==> config.mk <==
export PLATFORM = ihp-sg13g2
export DESIGN_NAME = lane_scalar_xchg
export DESIGN_NICKNAME = d
export VERILOG_FILES = /design/src/rtl/lane_scalar_xchg_pkg.sv /design/src/rtl/lane_scalar_xchg_arbiter.sv /design/src/rtl/lane_scalar_xchg.sv
export SDC_FILE = /design/constraint.sdc
export NUM_CORES = 1
export LEC_CHECK = 0
export BUFFER_PORTS_ARGS = -buffer_cell sg13g2_buf_2
export CAP_MARGIN = 40
export CORE_MARGIN = 17
export CORE_UTILIZATION = 56
export CTS_CLUSTER_SIZE = 6
export DETAILED_ROUTE_END_ITERATION = 7
export GPL_TIMING_DRIVEN = 0
export PLACE_DENSITY = 0.82
export SLEW_MARGIN = 0
export SYNTH_ARGS = -nofsm -noshare
export SYNTH_HDL_FRONTEND = slang
export SYNTH_HIERARCHICAL = 1
export SYNTH_SLANG_ARGS = --single-unit
==> constraint.sdc <==
create_clock -name clock -period 1.9 [get_ports clock]
set_input_delay 0.095 -clock clock [delete_from_list [all_inputs] [get_ports clock]]
set_output_delay 0.095 -clock clock [all_outputs]
set_load 0.05 [all_outputs]
==> src/rtl/lane_scalar_xchg_pkg.sv <==
// Shared types for the lane <-> scalar-unit exchange block.
// Sizes here describe the default 16-lane / 32-bit configuration.
package lane_scalar_xchg_pkg;
  localparam int XCHG_NUM_LANES = 16;
  localparam int XCHG_WIDTH     = 32;

  typedef logic [XCHG_WIDTH-1:0]              data_t;
  typedef logic [$clog2(XCHG_NUM_LANES)-1:0]  lane_id_t;

  typedef struct packed {
    lane_id_t lane;
    data_t    data;
  } xchg_entry_t;

  typedef logic [1:0] bc_state_t;
  localparam bc_state_t BC_IDLE  = 2'd0;
  localparam bc_state_t BC_HOLD  = 2'd1;
  localparam bc_state_t BC_ISSUE = 2'd2;
endpackage

==> src/rtl/lane_scalar_xchg_arbiter.sv <==
// One-grant-per-cycle arbiter over the lane pending vector.
// LANE_SCALAR_RR_EN selects round-robin; otherwise lowest lane index wins.
module lane_scalar_xchg_arbiter #(
  parameter int NUM_LANES = 16
) (
`ifdef LANE_SCALAR_RR_EN
  input  logic                         clock,
  input  logic                         reset,
`endif
  input  logic [NUM_LANES-1:0]         i_pend,
  input  logic                         i_en,
  output logic [NUM_LANES-1:0]         o_gnt,
  output logic [$clog2(NUM_LANES)-1:0] o_idx,
  output logic                         o_vld
);
  localparam int LW = $clog2(NUM_LANES);

  logic [LW-1:0] w_base;
  logic [LW-1:0] w_j;
  logic          w_hit;

`ifdef LANE_SCALAR_RR_EN
  logic [LW-1:0] r_ptr;

  // Power-of-two lane count makes the +1 wrap naturally.
  always_ff @(posedge clock or negedge reset) begin
    if (!reset)     r_ptr <= '0;
    else if (o_vld) r_ptr <= o_idx + 1'b1;
  end

  assign w_base = r_ptr;
`else
  assign w_base = '0;
`endif

  // Scan from the base downwards so the lane nearest the base wins last.
  always_comb begin
    w_j   = '0;
    w_hit = 1'b0;
    o_idx = '0;
    for (int k = NUM_LANES - 1; k >= 0; k--) begin
      w_j = w_base + LW'(k);
      if (i_pend[w_j]) begin
        o_idx = w_j;
        w_hit = 1'b1;
      end
    end
  end

  assign o_vld = i_en & w_hit;
  assign o_gnt = o_vld ? (NUM_LANES'(1) << o_idx) : '0;
endmodule

==> src/rtl/lane_scalar_xchg.sv <==
// Lane aux-register <-> scalar unit exchange: upstream capture/arbitrate/FIFO,
// downstream broadcast FSM. LANE_SCALAR_RR_EN enables round-robin arbitration.
module lane_scalar_xchg
  import lane_scalar_xchg_pkg::*;
#(
  parameter int NUM_LANES = XCHG_NUM_LANES,
  parameter int DEPTH     = 4,
  parameter int WIDTH     = XCHG_WIDTH
) (
  input  logic                         clock,
  input  logic                         reset,
  input  logic                         I_Stall,
  input  logic [NUM_LANES-1:0]         I_Lane_We,
  input  logic [NUM_LANES*WIDTH-1:0]   I_Lane_Data,
  output logic                         O_Up_Valid,
  output logic [WIDTH-1:0]             O_Up_Data,
  output logic [$clog2(NUM_LANES)-1:0] O_Up_Lane,
  input  logic                         I_Up_Ready,
  input  logic                         I_Bc_Valid,
  input  logic [WIDTH-1:0]             I_Bc_Data,
  output logic                         O_Bc_Busy,
  output logic                         O_SWe,
  output logic [WIDTH-1:0]             O_Scalar_Data,
  output logic                         O_Overrun
);
  localparam int LW = $clog2(NUM_LANES);
  localparam int AW = $clog2(DEPTH);

  typedef struct packed {
    logic [LW-1:0]    lane;
    logic [WIDTH-1:0] data;
  } entry_t;

  logic [NUM_LANES-1:0] r_pend;
  logic [WIDTH-1:0]     r_cap [NUM_LANES];
  logic                 r_ovr;
  entry_t               r_mem [DEPTH];
  logic [AW:0]          r_wr, r_rd;
  bc_state_t            r_state;
  logic [WIDTH-1:0]     r_hold, r_scal;

  logic                 w_empty, w_full, w_pop, w_arb_en;
  logic [NUM_LANES-1:0] w_gnt;
  logic [LW-1:0]        w_gidx;
  logic                 w_gvld;
  entry_t               w_head;

  assign w_empty  = (r_wr == r_rd);
  assign w_full   = (r_wr[AW] != r_rd[AW]) && (r_wr[AW-1:0] == r_rd[AW-1:0]);
  assign w_pop    = !w_empty && I_Up_Ready;
  // A pop frees a slot in the same cycle, so a full FIFO can still take a grant.
  assign w_arb_en = !w_full || w_pop;

  lane_scalar_xchg_arbiter #(.NUM_LANES(NUM_LANES)) u_arb (
`ifdef LANE_SCALAR_RR_EN
    .clock (clock),
    .reset (reset),
`endif
    .i_pend(r_pend),
    .i_en  (w_arb_en),
    .o_gnt (w_gnt),
    .o_idx (w_gidx),
    .o_vld (w_gvld)
  );

  // A fresh strobe on a granted lane re-arms pending without counting as overrun.
  always_ff @(posedge clock or negedge reset) begin
    if (!reset) begin
      r_pend <= '0;
      r_ovr  <= 1'b0;
    end else begin
      r_pend <= (r_pend & ~w_gnt) | I_Lane_We;
      if (|(I_Lane_We & r_pend & ~w_gnt)) r_ovr <= 1'b1;
    end
  end

  always_ff @(posedge clock) begin
    for (int i = 0; i < NUM_LANES; i++)
      if (I_Lane_We[i]) r_cap[i] <= I_Lane_Data[i*WIDTH +: WIDTH];
  end

  always_ff @(posedge clock or negedge reset) begin
    if (!reset) begin
      r_wr <= '0;
      r_rd <= '0;
    end else begin
      if (w_gvld) r_wr <= r_wr + 1'b1;
      if (w_pop)  r_rd <= r_rd + 1'b1;
    end
  end

  always_ff @(posedge clock) begin
    if (w_gvld) r_mem[r_wr[AW-1:0]] <= '{lane: w_gidx, data: r_cap[w_gidx]};
  end

  // Head is masked while empty so stale storage never leaks after a reset.
  assign w_head     = r_mem[r_rd[AW-1:0]];
  assign O_Up_Valid = !w_empty;
  assign O_Up_Data  = w_empty ? '0 : w_head.data;
  assign O_Up_Lane  = w_empty ? '0 : w_head.lane;
  assign O_Overrun  = r_ovr;

  always_ff @(posedge clock or negedge reset) begin
    if (!reset) begin
      r_state <= BC_IDLE;
      r_scal  <= '0;
    end else begin
      case (r_state)
        BC_IDLE: begin
          if (I_Bc_Valid) begin
            if (I_Stall) r_state <= BC_HOLD;
            else begin
              r_state <= BC_ISSUE;
              r_scal  <= I_Bc_Data;
            end
          end
        end
        BC_HOLD: begin
          if (!I_Stall) begin
            r_state <= BC_ISSUE;
            r_scal  <= r_hold;
          end
        end
        BC_ISSUE: r_state <= BC_IDLE;
        default:  r_state <= BC_IDLE;
      endcase
    end
  end

  always_ff @(posedge clock) begin
    if (r_state == BC_IDLE && I_Bc_Valid) r_hold <= I_Bc_Data;
  end

  assign O_Bc_Busy     = (r_state != BC_IDLE);
  assign O_SWe         = (r_state == BC_ISSUE);
  assign O_Scalar_Data = r_scal;

  // The scalar unit must not request a broadcast while one is held.
  always @(posedge clock) begin
    if (reset) assert (!(O_Bc_Busy && I_Bc_Valid))
      else $error("broadcast requested while busy");
  end
endmodule

==> results of run 1 <==
[cell families after synthesis]
| group | Yosys count | share of synthesized area (%) |
|---|---|---|
| other | 1 | 0.0115 |
| and+or+nand+nor | 353 | 4.97 |
| buffers and inverters | 295 | 5.14 |
| xor gates and xnor gates | 9 | 0.207 |
| DFF | 745 | 57.7 |
| AOI/OAI and AO/OA | 364 | 5.75 |
| muxes | 756 | 26.2 |
[synthesized netlist by cell type (10+ instances only)]
cell / instances / share of area, %
sg13g2_buf_8: 35 / 1.3
sg13g2_nor2_1: 61 / 0.70
sg13g2_a21oi_1: 90 / 1.3
sg13g2_buf_2: 45 / 0.65
sg13g2_nor3_1: 10 / 0.14
sg13g2_buf_1: 92 / 1.1
sg13g2_a21oi_2: 20 / 0.46
sg13g2_mux2_1: 614 / 18
sg13g2_a22oi_1: 96 / 1.6
sg13g2_nand2_1: 83 / 0.95
sg13g2_dfrbpq_1: 745 / 58
sg13g2_buf_4: 29 / 0.67
sg13g2_o21ai_1: 148 / 2.1
sg13g2_mux4_1: 142 / 8.6
sg13g2_inv_1: 83 / 0.71
sg13g2_and2_1: 61 / 0.88
sg13g2_or2_1: 10 / 0.14
sg13g2_nand3b_1: 14 / 0.28
sg13g2_nand2b_1: 63 / 0.90
sg13g2_buf_16: 10 / 0.72
[worst reg2reg max path: cells and delay by family, from the launching register on]
family / cells / stage delay [ps]
AO/OA/AOI/OAI: 2 / 220
buffers and inverters: 9 / 680
flip-flops: 1 / 220
AND/OR/NAND/NOR: 7 / 1200
[power groups by stage]
stage / registers (mW) / clock network (mW) / logic (mW)
CTS: 25.5 / 19.1 / 13.3
global route: 26.0 / 20.3 / 15.8
global placement: 25.6 / 0 / 11.3
floorplan: 25.7 / 0 / 7.64
finish: 25.9 / 20.0 / 15.3
detailed placement: 25.7 / 0 / 12.0
[layer usage]
layer	up-vias	wire, um	global-route usage [%]
Metal1	13800	-	-
Metal2	16900	112000	51.9
Metal3	3872	92800	29.3
Metal4	229	45400	5.69
Metal5	-	1700	0.0794
[how the worst max path moves through the flow]
stage	startpoint	end	slack, ps	cells after the start
after floorplan	r_pend[9]	r_mem[0][11]	250	11
after global placement	r_pend[7]	r_mem[2][12]	-410	12
after detailed placement	r_pend[9]	r_mem[0][12]	-1560	14
after CTS	r_pend[11]	r_mem[3][12]	-160	14
after global routing	r_pend[13]	O_Overrun	-630	19
final	r_pend[14]	O_Overrun	-620	18
[through the flow]
| stage | setup TNS [ps] | power, mW | hold WS, ps | util (%) | setup WS, ps |
|---|---|---|---|---|---|
| 2_1_floorplan | 0 | 33.3 | 174 | - | 251 |
| 3_3_place_gp | -23960 | 36.9 | 262 | 66.1 | -408 |
| 3_5_place_dp | -174290 | 37.7 | 261 | 67.2 | -1560 |
| 4_1_cts | -6550 | 58.0 | 37.4 | 84.6 | -155 |
| 5_1_grt | -50860 | 62.1 | 47.2 | 86.0 | -629 |
| 6_report | -45220 | 61.2 | 107 | 86.0 | -622 |
[state kept, by name, summed over array words and instances, names as in the netlist]
signal,count
r_cap,512
r_mem,144
O_Scalar_Data,32
r_hold,32
r_pend,16
r_rd,3
r_wr,3
r_state,2
O_Overrun,1
[final cells by class]
type                            count  area [um^2]  share of cell area (%)
Buffer                            197         2770                    2.88
Clock buffer                      177         8030                    8.36
Clock inverter                      2         16.3                  0.0170
Inverter                           84          477                   0.497
Multi-Input combinational cell   1482        23700                    24.6
Sequential cell                   745        36500                    38.0
Tie cell                          688         4990                    5.20
Timing Repair Buffer             1473        19500                    20.4
[repair_timing]
action	in CTS	in global routing
cloned	0	0
endpoints found under the setup margin	177	174
gates resized for setup	261	143
setup buffers	78	70
hold buffers	547	0
pin swaps	91	87
hold endpoints to repair	581	0
==> metrics.txt, run 1 <==
# TYPE chip_impl_metric gauge
chip_impl_metric{name="maxCapViolCount",unit=""} 0
chip_impl_metric{name="die_area",unit="mm^2"} 0.137
chip_impl_metric{name="post_layout_instance_count_excluding_filler_cells",unit=""} 4848
chip_impl_info{name="timing.hold.worst.class",value="in2reg"} 1
chip_impl_metric{name="fin_nets",unit=""} 5410
chip_impl_metric{name="placement.io_buffers",unit=""} 620
chip_impl_metric{name="power.share.combinational",unit="%"} 25.1
chip_impl_metric{name="relSlewSlack",unit="%"} 81.6
chip_impl_metric{name="detail-route-antenna-nets",unit=""} 0
chip_impl_metric{name="worst_setup_hold_path_clk_slew",unit="ps"} 30
chip_impl_metric{name="netlist_instances",unit=""} 2523
chip_impl_metric{name="ir_drop",unit="mV"} 14.9
chip_impl_metric{name="post_dp_cell_area",unit="mm^2"} 0.0750
chip_impl_metric{name="hpwlAfterDp",unit="mm"} 139
chip_impl_metric{name="setup.reg_to_reg.worst_slack",unit="ps"} -620
chip_impl_metric{name="critical_path_required",unit="ps"} 2100
chip_impl_metric{name="cts_htree_levels",unit=""} 5
chip_impl_info{name="status",value="finished with violations"} 1
chip_impl_metric{name="power.share.sequential",unit="%"} 42.3
chip_impl_metric{name="worst_slew_pin_slew",unit="ps"} 462
chip_impl_metric{name="grt_pass1_vias",unit=""} 31700
chip_impl_metric{name="timing.critical_path.slowest_cell_delay",unit="ps"} 270
chip_impl_info{name="holdPathEnd",value="r_cap[2][1]"} 1
chip_impl_info{name="final_cell_mix",value="sg13g2_dfrbpq_1, sg13g2_tiehi, sg13g2_buf_2"} 1
chip_impl_metric{name="timing.clock.skew",unit="ps"} 20.6
chip_impl_info{name="slowest_stage",value="sg13g2_nand4_1"} 1
chip_impl_info{name="tritoncts",value="done"} 1
chip_impl_metric{name="proportion_of_total_power_due_to_net_switching",unit="%"} 26.7
chip_impl_metric{name="die_y",unit="um"} 370
chip_impl_metric{name="worst_r2r_path_depth",unit=""} 18
chip_impl_metric{name="p_sw",unit="mW"} 16.3
chip_impl_info{name="ys_dominant_reg_cell",value="sg13g2_dfrbpq_1"} 1
chip_impl_info{name="worstReg2RegEnd",value="O_Overrun"} 1
chip_impl_metric{name="syn_area_per_cell",unit="um^2"} 25.1
chip_impl_metric{name="std_cell_rows",unit=""} 88
chip_impl_metric{name="layout-area-overhead-vs-synth",unit="%"} 51.9
chip_impl_metric{name="viasPerCell",unit=""} 7.18
chip_impl_info{name="leading_cell_type_in_the_layout_fill_and_taps_excluded",value="sg13g2_dfrbpq_1"} 1
chip_impl_metric{name="period_minus_slack",unit="ps"} 2520
chip_impl_metric{name="synth_seq_cells",unit=""} 745
chip_impl_metric{name="grt_overflow",unit=""} 0
chip_impl_metric{name="track_usage",unit="%"} 21.0
chip_impl_metric{name="route.detailed.wl_per_inst",unit="um"} 51.9
chip_impl_metric{name="final-max-slew-violation-count",unit=""} 0
chip_impl_metric{name="internal-power",unit="mW"} 44.8
chip_impl_metric{name="clk_latency",unit="ps"} 410
chip_impl_metric{name="yosysUniqueCellTypes",unit=""} 40
chip_impl_info{name="hold_path.startpoint",value="I_Lane_We[2]"} 1
chip_impl_metric{name="ctsLongestPathBuffers",unit=""} 4
chip_impl_metric{name="gp_congestion",unit=""} 0.621
chip_impl_metric{name="finalCritPeriodShare",unit="%"} 133
chip_impl_metric{name="pin_count_of_the_biggest_net_entering_global_routing",unit=""} 17
chip_impl_info{name="cpLargestDelayFamily",value="simple AND/OR/NAND/NOR gates"} 1
chip_impl_info{name="crit_path_frequent_cell",value="sg13g2_buf_1"} 1
chip_impl_metric{name="fp.coreArea",unit="mm^2"} 0.112
chip_impl_metric{name="pins_over_their_fanout_limit",unit=""} 1
chip_impl_metric{name="worst-path-max-fanout",unit=""} 3
chip_impl_metric{name="drt_first_iter_violations",unit=""} 4828
chip_impl_metric{name="critPathArrivalTime",unit="ps"} 2720
chip_impl_metric{name="cts-buffers-inserted",unit=""} 174
chip_impl_metric{name="fill_cells",unit=""} 2776
chip_impl_metric{name="floorplan.initialDensity",unit="%"} 56.6
chip_impl_metric{name="timing.hold.worst_path_depth",unit=""} 2
chip_impl_info{name="rsz0062_at_grt",value="true"} 1
chip_impl_metric{name="floorplan.io_pins",unit=""} 637
chip_impl_metric{name="report.final.setup_viol",unit=""} 145
chip_impl_metric{name="fmax",unit="MHz"} 397
chip_impl_info{name="start_kind",value="flip-flop"} 1
chip_impl_metric{name="power.share.clock",unit="%"} 32.6
chip_impl_info{name="failed_checks",value="max-fanout violations, negative setup slack"} 1
chip_impl_metric{name="drive_gt1_share",unit="%"} 24.1
chip_impl_metric{name="timing_hold_violations_final",unit=""} 0
chip_impl_metric{name="post-route-drc-count",unit=""} 0
chip_impl_metric{name="vias",unit=""} 34800
chip_impl_metric{name="power_density",unit="mW/mm^2"} 637
chip_impl_info{name="crit_chain",value="nand2b_1, a221oi_1, or4_1, a21oi_2, inv_2, buf_1, buf_1, buf_1, buf_1, buf_1, buf_1, buf_1, buf_2, nor2_1, nand3b_1, nand4_1, nor3_2, nand4_1"} 1
chip_impl_metric{name="setup_ws",unit="ps"} -622
chip_impl_metric{name="critical_path.n_buffers_inverters",unit=""} 9
chip_impl_metric{name="design_area",unit="mm^2"} 0.0960
chip_impl_metric{name="synthesis.yosys.warnings",unit=""} 4
chip_impl_info{name="cts-root-buf",value="sg13g2_buf_16"} 1
chip_impl_metric{name="diodes",unit=""} 0
chip_impl_info{name="worstSetupPathType",value="reg2reg"} 1
chip_impl_metric{name="syn_area",unit="mm^2"} 0.0632
chip_impl_metric{name="tap-cell-count",unit=""} 0
chip_impl_info{name="cp-end-kind",value="flip-flop"} 1
chip_impl_metric{name="seq_area_frac_synth",unit="%"} 57.7
chip_impl_metric{name="dr.pass1.iters",unit=""} 5
chip_impl_metric{name="wire_length_of_the_first_global_routing_pass",unit="mm"} 311
chip_impl_metric{name="clock_sinks",unit=""} 745
chip_impl_metric{name="place_inst",unit=""} 3993
chip_impl_info{name="critical_path.reg2reg.startpoint",value="r_pend[14]"} 1
chip_impl_metric{name="fp.dieW",unit="um"} 370
chip_impl_metric{name="grt_antenna_before_repair",unit=""} 0
chip_impl_metric{name="leakage",unit="nW"} 2180
chip_impl_metric{name="routed_wl",unit="mm"} 252
Power figures use the tool's default switching activity.
==> run 2, diff against run 1 <==
--- a/config.mk
+++ b/config.mk
@@ -13,6 +13,8 @@
 export DETAILED_ROUTE_END_ITERATION = 7
 export GPL_TIMING_DRIVEN = 0
 export PLACE_DENSITY = 0.82
+export RECOVER_POWER = 25
+export SETUP_SLACK_MARGIN = 0.5
 export SLEW_MARGIN = 0
 export SYNTH_ARGS = -nofsm -noshare
 export SYNTH_HDL_FRONTEND = slang
==> metrics.txt, run 2 (synthesis results as in run 1) <==
# TYPE chip_impl_metric gauge
chip_impl_info{name="status",value="finished with violations"} 1
chip_impl_info{name="failed_checks",value="max-fanout violations, negative setup slack"} 1
chip_impl_info{name="start_kind",value="flip-flop"} 1
chip_impl_metric{name="wire_length_of_the_first_global_routing_pass",unit="mm"} 339
chip_impl_metric{name="grt_overflow",unit=""} 0
chip_impl_metric{name="leakage",unit="nW"} 2100
chip_impl_metric{name="final-max-slew-violation-count",unit=""} 0
chip_impl_info{name="hold_path.startpoint",value="I_Lane_We[15]"} 1
chip_impl_metric{name="timing.critical_path.slowest_cell_delay",unit="ps"} 240
chip_impl_metric{name="fp.dieW",unit="um"} 370
chip_impl_metric{name="die_y",unit="um"} 370
chip_impl_metric{name="pin_count_of_the_biggest_net_entering_global_routing",unit=""} 17
chip_impl_metric{name="fin_nets",unit=""} 5544
chip_impl_info{name="leading_cell_type_in_the_layout_fill_and_taps_excluded",value="sg13g2_dfrbpq_1"} 1
chip_impl_metric{name="post-route-drc-count",unit=""} 0
chip_impl_info{name="crit_path_frequent_cell",value="sg13g2_buf_1"} 1
chip_impl_info{name="critical_path.startpoint",value="r_pend[10]"} 1
chip_impl_metric{name="period_minus_slack",unit="ps"} 2960
chip_impl_metric{name="dr.pass1.iters",unit=""} 5
chip_impl_metric{name="timing_hold_violations_final",unit=""} 0
chip_impl_metric{name="postLayoutCoreUtil",unit="%"} 90.2
chip_impl_metric{name="critPathArrivalTime",unit="ps"} 3220
chip_impl_info{name="tritoncts",value="done"} 1
chip_impl_info{name="timing.hold.worst.class",value="in2reg"} 1
chip_impl_info{name="critical_path.reg2reg.startpoint",value="r_pend[10]"} 1
chip_impl_metric{name="detail-route-antenna-nets",unit=""} 0
chip_impl_info{name="cp-end-kind",value="flip-flop"} 1
chip_impl_metric{name="finalPower",unit="mW"} 66.1
chip_impl_metric{name="critical_path_required",unit="ps"} 2160
chip_impl_metric{name="route.metal3.wl",unit="mm"} 104
chip_impl_metric{name="timing.clock.skew",unit="ps"} 23.0
chip_impl_metric{name="largest_register_ffs",unit=""} 512
chip_impl_metric{name="route.detailed.wl_per_inst",unit="um"} 57.8
chip_impl_metric{name="detailedPlace.worstSlack",unit="ps"} -1430
chip_impl_metric{name="viasPerCell",unit=""} 7.62
chip_impl_info{name="crit_chain",value="nor4_2, nand2b_1, buf_1, buf_1, buf_2, buf_2, buf_2, buf_2, buf_1, buf_1, buf_1, buf_1, buf_1, buf_1, buf_1, buf_1, or2_1, buf_1, nor2_2, nand3b_1, nand4_1, nor3_2, nand4_1"} 1
chip_impl_metric{name="ir_drop",unit="mV"} 20.0
chip_impl_metric{name="worst_setup_hold_path_clk_slew",unit="ps"} 20
chip_impl_metric{name="layout-area-overhead-vs-synth",unit="%"} 59.3
chip_impl_metric{name="finalCritPeriodShare",unit="%"} 156
chip_impl_metric{name="grt_pass1_vias",unit=""} 33500
chip_impl_metric{name="placement.io_buffers",unit=""} 620
chip_impl_metric{name="worst_slew_pin_slew",unit="ps"} 596
chip_impl_metric{name="fp.coreArea",unit="mm^2"} 0.112
chip_impl_metric{name="relSlewSlack",unit="%"} 76.2
chip_impl_metric{name="footprint_of_the_multi_input_gates",unit="mm^2"} 0.0239
chip_impl_metric{name="hpwlAfterDp",unit="mm"} 141
chip_impl_metric{name="clock_sinks",unit=""} 745
chip_impl_metric{name="track_usage",unit="%"} 23.1
chip_impl_metric{name="power_density",unit="mW/mm^2"} 657
chip_impl_metric{name="design_area",unit="mm^2"} 0.101
chip_impl_metric{name="drt_first_iter_violations",unit=""} 5720
chip_impl_metric{name="final-seq-area",unit="mm^2"} 0.0365
chip_impl_metric{name="floorplan.io_pins",unit=""} 637
chip_impl_metric{name="maxCapViolCount",unit=""} 0
chip_impl_metric{name="pins_over_their_fanout_limit",unit=""} 1
chip_impl_metric{name="detail_route.wirelength.metal2",unit="mm"} 122
chip_impl_metric{name="clk_latency",unit="ps"} 410
chip_impl_metric{name="setup_ws",unit="ps"} -1060
chip_impl_metric{name="cts-buffers-inserted",unit=""} 174
chip_impl_metric{name="std_cell_rows",unit=""} 88
chip_impl_metric{name="routed_wl",unit="mm"} 289
chip_impl_metric{name="gp_congestion",unit=""} 0.623
chip_impl_info{name="slowest_stage",value="sg13g2_nor4_2"} 1
chip_impl_metric{name="grt_antenna_before_repair",unit=""} 3
chip_impl_metric{name="report.final.setup_viol",unit=""} 154
chip_impl_metric{name="fmax",unit="MHz"} 338
chip_impl_metric{name="cts_htree_levels",unit=""} 5
chip_impl_info{name="cts-root-buf",value="sg13g2_buf_16"} 1
chip_impl_metric{name="die_area",unit="mm^2"} 0.137
chip_impl_info{name="rsz0062_at_grt",value="true"} 1
chip_impl_info{name="largest_register",value="r_cap"} 1
chip_impl_metric{name="floorplan.initialDensity",unit="%"} 56.6
chip_impl_metric{name="drive_gt1_share",unit="%"} 26.6
chip_impl_metric{name="ctsLongestPathBuffers",unit=""} 4
chip_impl_info{name="final_cell_mix",value="sg13g2_dfrbpq_1, sg13g2_tiehi, sg13g2_buf_2"} 1
chip_impl_metric{name="tap-cell-count",unit=""} 0
chip_impl_metric{name="metal4_wirelength",unit="mm"} 61.2
chip_impl_info{name="worstSetupPathType",value="reg2reg"} 1
chip_impl_metric{name="vias",unit=""} 38100
chip_impl_metric{name="post_dp_cell_area",unit="mm^2"} 0.0753
chip_impl_metric{name="fill_cells",unit=""} 2099
chip_impl_metric{name="worst-path-max-fanout",unit=""} 3
-- run 2: cell count changes in the layout (fill, tap and decap cells not counted), sizes merged --
cell | before | now
buf | 1300 | 1443
antennanp | 0 | 1
dlygate4sd3 | 547 | 546
-- run 2: power breakdown --
part           internal [mW]  total (mW)  switching [mW]
clock network           13.6        20.3            6.73
registers               24.7        26.0            1.34
logic                   9.50        19.8            10.3
total                   47.8        66.1            18.3
-- run 2: path summary, 6_finish.rpt --
| check | cells past startpoint | end | slack [ps] |
|---|---|---|---|
| worst max-delay path | 23 | O_Overrun | -1060 |
| worst min-delay path | 2 | r_cap[15][1] | 110 |
| worst max register to register | 23 | O_Overrun | -1060 |
| worst min register to register | 2 | r_mem[3][20] | 290 |
| max in group asynchronous | 4 | r_pend[2] | 900 |
| min in group asynchronous | 2 | O_Scalar_Data[9] | 150 |
-- run 2: repair_timing --
item | 4_1_cts | 5_1_grt
hold endpoints to repair | 580 | 0
hold buffers | 546 | 0
endpoints found under the setup margin | 225 | 231
pin swaps | 114 | 127
gates cloned | 0 | 0
gates resized for setup | 559 | 183
setup buffers | 158 | 105
-- run 2: layout make-up --
cell class,instances,area share [%]
buffer,211,4.04
clock buffer,185,8.03
clock inverter,2,0.0162
timing repair buffer,1593,22.4
inverter,84,0.492
sequential,745,36.3
antenna,1,0.00541
tie,688,4.96
multi-input combinational,1482,23.7
-- run 2: critical path, delay by kind of cell (launching register included) --
family | cells | cell delay (ps)
buf+inv | 15 | 1260
flops | 1 | 200
simple gates | 8 | 1350
-- run 2: layer usage --
metal	GRT usage, %	up-vias	share of wire (%)
Metal4	8.00	292	21
Metal2	56.3	18600	42
Metal1	-	14100	-
Metal3	31.2	4984	36
Metal5	0.117	-	0.67
-- run 2: through the flow --
stage | cells | hold slack, ps | setup TNS, ps
after floorplan | 3210 | 174 | 0
after global placement | 3830 | 259 | -8950
after detailed placement | 3994 | 260 | -154240
after CTS | 4885 | 18.5 | -15920
after global routing | 4991 | 27.2 | -88180
final | 4991 | 109 | -80240
==> run 3, diff against run 2 <==
--- a/config.mk
+++ b/config.mk
@@ -6,14 +6,12 @@
 export NUM_CORES = 1
 export LEC_CHECK = 0
 export BUFFER_PORTS_ARGS = -buffer_cell sg13g2_buf_2
-export CAP_MARGIN = 40
 export CORE_MARGIN = 17
 export CORE_UTILIZATION = 56
 export CTS_CLUSTER_SIZE = 6
 export DETAILED_ROUTE_END_ITERATION = 7
 export GPL_TIMING_DRIVEN = 0
 export PLACE_DENSITY = 0.82
-export RECOVER_POWER = 25
 export SETUP_SLACK_MARGIN = 0.5
 export SLEW_MARGIN = 0
 export SYNTH_ARGS = -nofsm -noshare
==> constraint.sdc (replaced) <==
create_clock -name clock -period 1.9 [get_ports clock]
set_input_delay 0.095 -clock clock [delete_from_list [all_inputs] [get_ports clock]]
set_output_delay 0.095 -clock clock [all_outputs]
set_load 0.1 [all_outputs]
==> metrics.txt, run 3 (synthesis results as in run 1) <==
# TYPE chip_impl_metric gauge
chip_impl_info{name="status",value="finished with violations"} 1
chip_impl_info{name="failed_checks",value="design-rule violations, max-fanout violations, negative setup slack"} 1
chip_impl_info{name="slowest_stage",value="sg13g2_nand4_1"} 1
chip_impl_metric{name="worst_setup_hold_path_clk_slew",unit="ps"} 20
chip_impl_info{name="largest_register",value="r_cap"} 1
chip_impl_info{name="start_kind",value="flip-flop"} 1
chip_impl_metric{name="route.metal3.wl",unit="mm"} 103
chip_impl_metric{name="fp.dieW",unit="um"} 370
chip_impl_metric{name="report.final.setup_viol",unit=""} 150
chip_impl_info{name="crit_chain",value="nor4_2, nand2b_1, buf_1, buf_1, buf_1, buf_1, buf_1, buf_1, buf_1, buf_1, buf_1, buf_1, buf_2, buf_2, buf_2, buf_2, or2_1, nand2b_2, nor2_2, nand3b_1, nand4_1, nor3_2, nand4_1"} 1
chip_impl_metric{name="largest_register_ffs",unit=""} 512
chip_impl_metric{name="worst_r2r_path_depth",unit=""} 23
chip_impl_info{name="worstReg2RegEnd",value="O_Overrun"} 1
chip_impl_metric{name="detailedPlace.worstSlack",unit="ps"} -1440
chip_impl_metric{name="critical_path_required",unit="ps"} 2120
chip_impl_metric{name="placement.io_buffers",unit=""} 620
chip_impl_metric{name="grt_overflow",unit=""} 0
chip_impl_info{name="cts-root-buf",value="sg13g2_buf_16"} 1
chip_impl_metric{name="cts_htree_levels",unit=""} 5
chip_impl_metric{name="design_area",unit="mm^2"} 0.100
chip_impl_metric{name="period_minus_slack",unit="ps"} 3040
chip_impl_metric{name="clk_latency",unit="ps"} 420
chip_impl_metric{name="critPathArrivalTime",unit="ps"} 3250
chip_impl_metric{name="setup_ws",unit="ps"} -1140
chip_impl_metric{name="fill_cells",unit=""} 2295
chip_impl_metric{name="critical_path.n_buffers_inverters",unit=""} 14
chip_impl_info{name="cpLargestDelayFamily",value="simple AND/OR/NAND/NOR gates"} 1
chip_impl_metric{name="vias",unit=""} 38100
chip_impl_metric{name="clock_sinks",unit=""} 745
chip_impl_metric{name="finalCritPeriodShare",unit="%"} 160
chip_impl_info{name="timing.hold.worst.class",value="in2async"} 1
chip_impl_metric{name="grt_pass1_vias",unit=""} 33200
chip_impl_metric{name="power_density",unit="mW/mm^2"} 683
chip_impl_metric{name="floorplan.io_pins",unit=""} 637
chip_impl_metric{name="timing.hold.ws",unit="ps"} 102
chip_impl_metric{name="maxCapViolCount",unit=""} 0
chip_impl_metric{name="track_usage",unit="%"} 22.6
chip_impl_metric{name="timing_hold_violations_final",unit=""} 0
chip_impl_metric{name="gp_congestion",unit=""} 0.613
chip_impl_metric{name="detail_route.wirelength.metal2",unit="mm"} 124
chip_impl_metric{name="post-route-drc-count",unit=""} 17
chip_impl_metric{name="wire_length_of_the_first_global_routing_pass",unit="mm"} 332
chip_impl_metric{name="routed_wl",unit="mm"} 295
chip_impl_metric{name="drt_first_iter_violations",unit=""} 5862
chip_impl_metric{name="setup.reg_to_reg.worst_slack",unit="ps"} -1140
chip_impl_metric{name="ir_drop",unit="mV"} 18.6
chip_impl_metric{name="worst_slew_pin_slew",unit="ps"} 516
chip_impl_metric{name="final-max-slew-violation-count",unit=""} 0
chip_impl_metric{name="cts-buffers-inserted",unit=""} 174
chip_impl_metric{name="die_area",unit="mm^2"} 0.137
chip_impl_metric{name="std_cell_rows",unit=""} 88
chip_impl_info{name="worstSetupPathType",value="reg2reg"} 1
chip_impl_metric{name="ctsLongestPathBuffers",unit=""} 4
chip_impl_metric{name="drive_gt1_share",unit="%"} 26.3
chip_impl_metric{name="metal4_wirelength",unit="mm"} 64.0
chip_impl_info{name="tritoncts",value="done"} 1
chip_impl_metric{name="relSlewSlack",unit="%"} 79.4
chip_impl_info{name="leading_cell_type_in_the_layout_fill_and_taps_excluded",value="sg13g2_dfrbpq_1"} 1
chip_impl_metric{name="fmax",unit="MHz"} 329
chip_impl_metric{name="dr.pass1.iters",unit=""} 8
chip_impl_metric{name="timing.clock.skew",unit="ps"} 21.9
chip_impl_metric{name="fin_nets",unit=""} 5486
chip_impl_metric{name="finalPower",unit="mW"} 68.2
chip_impl_metric{name="leakage",unit="nW"} 2100
chip_impl_metric{name="post_dp_cell_area",unit="mm^2"} 0.0754
chip_impl_metric{name="floorplan.initialDensity",unit="%"} 56.6
chip_impl_metric{name="pin_count_of_the_biggest_net_entering_global_routing",unit=""} 17
chip_impl_metric{name="hpwlAfterDp",unit="mm"} 141
chip_impl_metric{name="fp.coreArea",unit="mm^2"} 0.112
chip_impl_info{name="cp-end-kind",value="flip-flop"} 1
chip_impl_info{name="rsz0062_at_grt",value="true"} 1
chip_impl_metric{name="layout-area-overhead-vs-synth",unit="%"} 58.2
chip_impl_info{name="critical_path.reg2reg.startpoint",value="r_pend[9]"} 1
chip_impl_metric{name="grt_antenna_before_repair",unit=""} 3
chip_impl_metric{name="pins_over_their_fanout_limit",unit=""} 1
chip_impl_metric{name="worst-path-max-fanout",unit=""} 6
chip_impl_metric{name="viasPerCell",unit=""} 7.71
chip_impl_metric{name="tap-cell-count",unit=""} 0
chip_impl_metric{name="detail-route-antenna-nets",unit=""} 0
chip_impl_metric{name="setup_total_negative_slack",unit="ps"} -75170
chip_impl_info{name="crit_path_frequent_cell",value="sg13g2_buf_1"} 1
chip_impl_info{name="final_cell_mix",value="sg13g2_dfrbpq_1, sg13g2_tiehi, sg13g2_buf_2"} 1
chip_impl_metric{name="timing.critical_path.slowest_cell_delay",unit="ps"} 240
chip_impl_metric{name="route.detailed.wl_per_inst",unit="um"} 59.8
chip_impl_metric{name="die_y",unit="um"} 370
-- run 3: cell count changes in the layout (fill, tap and decap cells not counted), moves of 2 or more --
cell / before / now
sg13g2_buf_8: 159 / 161
sg13g2_buf_4: 46 / 33
sg13g2_mux2_1: 592 / 590
sg13g2_mux2_2: 22 / 24
sg13g2_nor2_1: 40 / 44
sg13g2_nor2b_1: 4 / 6
sg13g2_buf_16: 295 / 291
sg13g2_buf_1: 297 / 258
sg13g2_nor2_2: 28 / 24
sg13g2_nor2b_2: 6 / 4
sg13g2_buf_2: 646 / 643
-- run 3: area by class of cell --
cell class	instances	area, um^2	share of cell area [%]
clock buffers	186	8090	8.10
inverters	84	479	0.479
repair buffers	1535	21900	21.9
flip-flops and latches	745	36500	36.5
clock inverters	2	16.3	0.0163
tie cells	688	4990	4.99
plain buffers	211	4070	4.07
multi-input cells	1482	23900	23.9
diodes	2	10.9	0.0109
-- run 3: power breakdown --
group,internal (mW),switching (mW),total [mW]
sequential,24.7,1.42,26.1
combinational,9.61,12.0,21.7
clock,13.6,6.85,20.5
total,47.9,20.3,68.2
-- run 3: worst max-delay path by stage --
stage	start	endpoint	slack, ps	depth (start not counted)
4_1_cts	r_pend[8]	O_Overrun	-250	23
3_5_place_dp	r_pend[10]	r_mem[3][29]	-1440	14
3_3_place_gp	r_pend[14]	r_mem[3][12]	-250	12
2_1_floorplan	r_pend[7]	r_mem[1][3]	330	11
5_1_grt	r_pend[9]	O_Overrun	-1050	23
6_report	r_pend[9]	O_Overrun	-1140	23
-- run 3: through the flow --
stage / util [%] / std cells
after CTS: 87.9 / 4855
after global routing: 89.6 / 4935
final: 89.6 / 4935
after detailed placement: 67.6 / 3994
after floorplan: - / 3210
after global placement: 66.5 / 3830
-- run 3: repair_timing --
action                                  CTS  global route
hold buffers                            546             0
resized for setup                       544           132
pin swaps                               109            97
setup buffers                           127            78
endpoints found under the hold margin   580             0
endpoints found under the setup margin  215           225
-- run 3: metal layers --
layer / vias to the layer above / share of wire (%) / track usage (%)
Metal4: 448 / 22 / 7.22
Metal3: 5033 / 35 / 30.5
Metal1: 14000 / - / -
Metal5: - / 1.3 / 0.193
Metal2: 18500 / 42 / 55.6
-- run 3: worst register-to-register path, stage by stage (launching register included) --
cell             delay, ps
sg13g2_dfrbpq_2        230
sg13g2_nor4_2          220
sg13g2_nand2b_1        130
sg13g2_buf_1            90
sg13g2_buf_1            60
sg13g2_buf_1            70
sg13g2_buf_1            80
sg13g2_buf_1            80
sg13g2_buf_1            80
sg13g2_buf_1            70
sg13g2_buf_1            80
sg13g2_buf_1            70
sg13g2_buf_1            80
sg13g2_buf_2            80
sg13g2_buf_2            70
sg13g2_buf_2            80
sg13g2_buf_2            80
sg13g2_or2_1           130
sg13g2_nand2b_2        160
sg13g2_nor2_2          150
sg13g2_nand3b_1        140
sg13g2_nand4_1         240
sg13g2_nor3_2          150
sg13g2_nand4_1         230
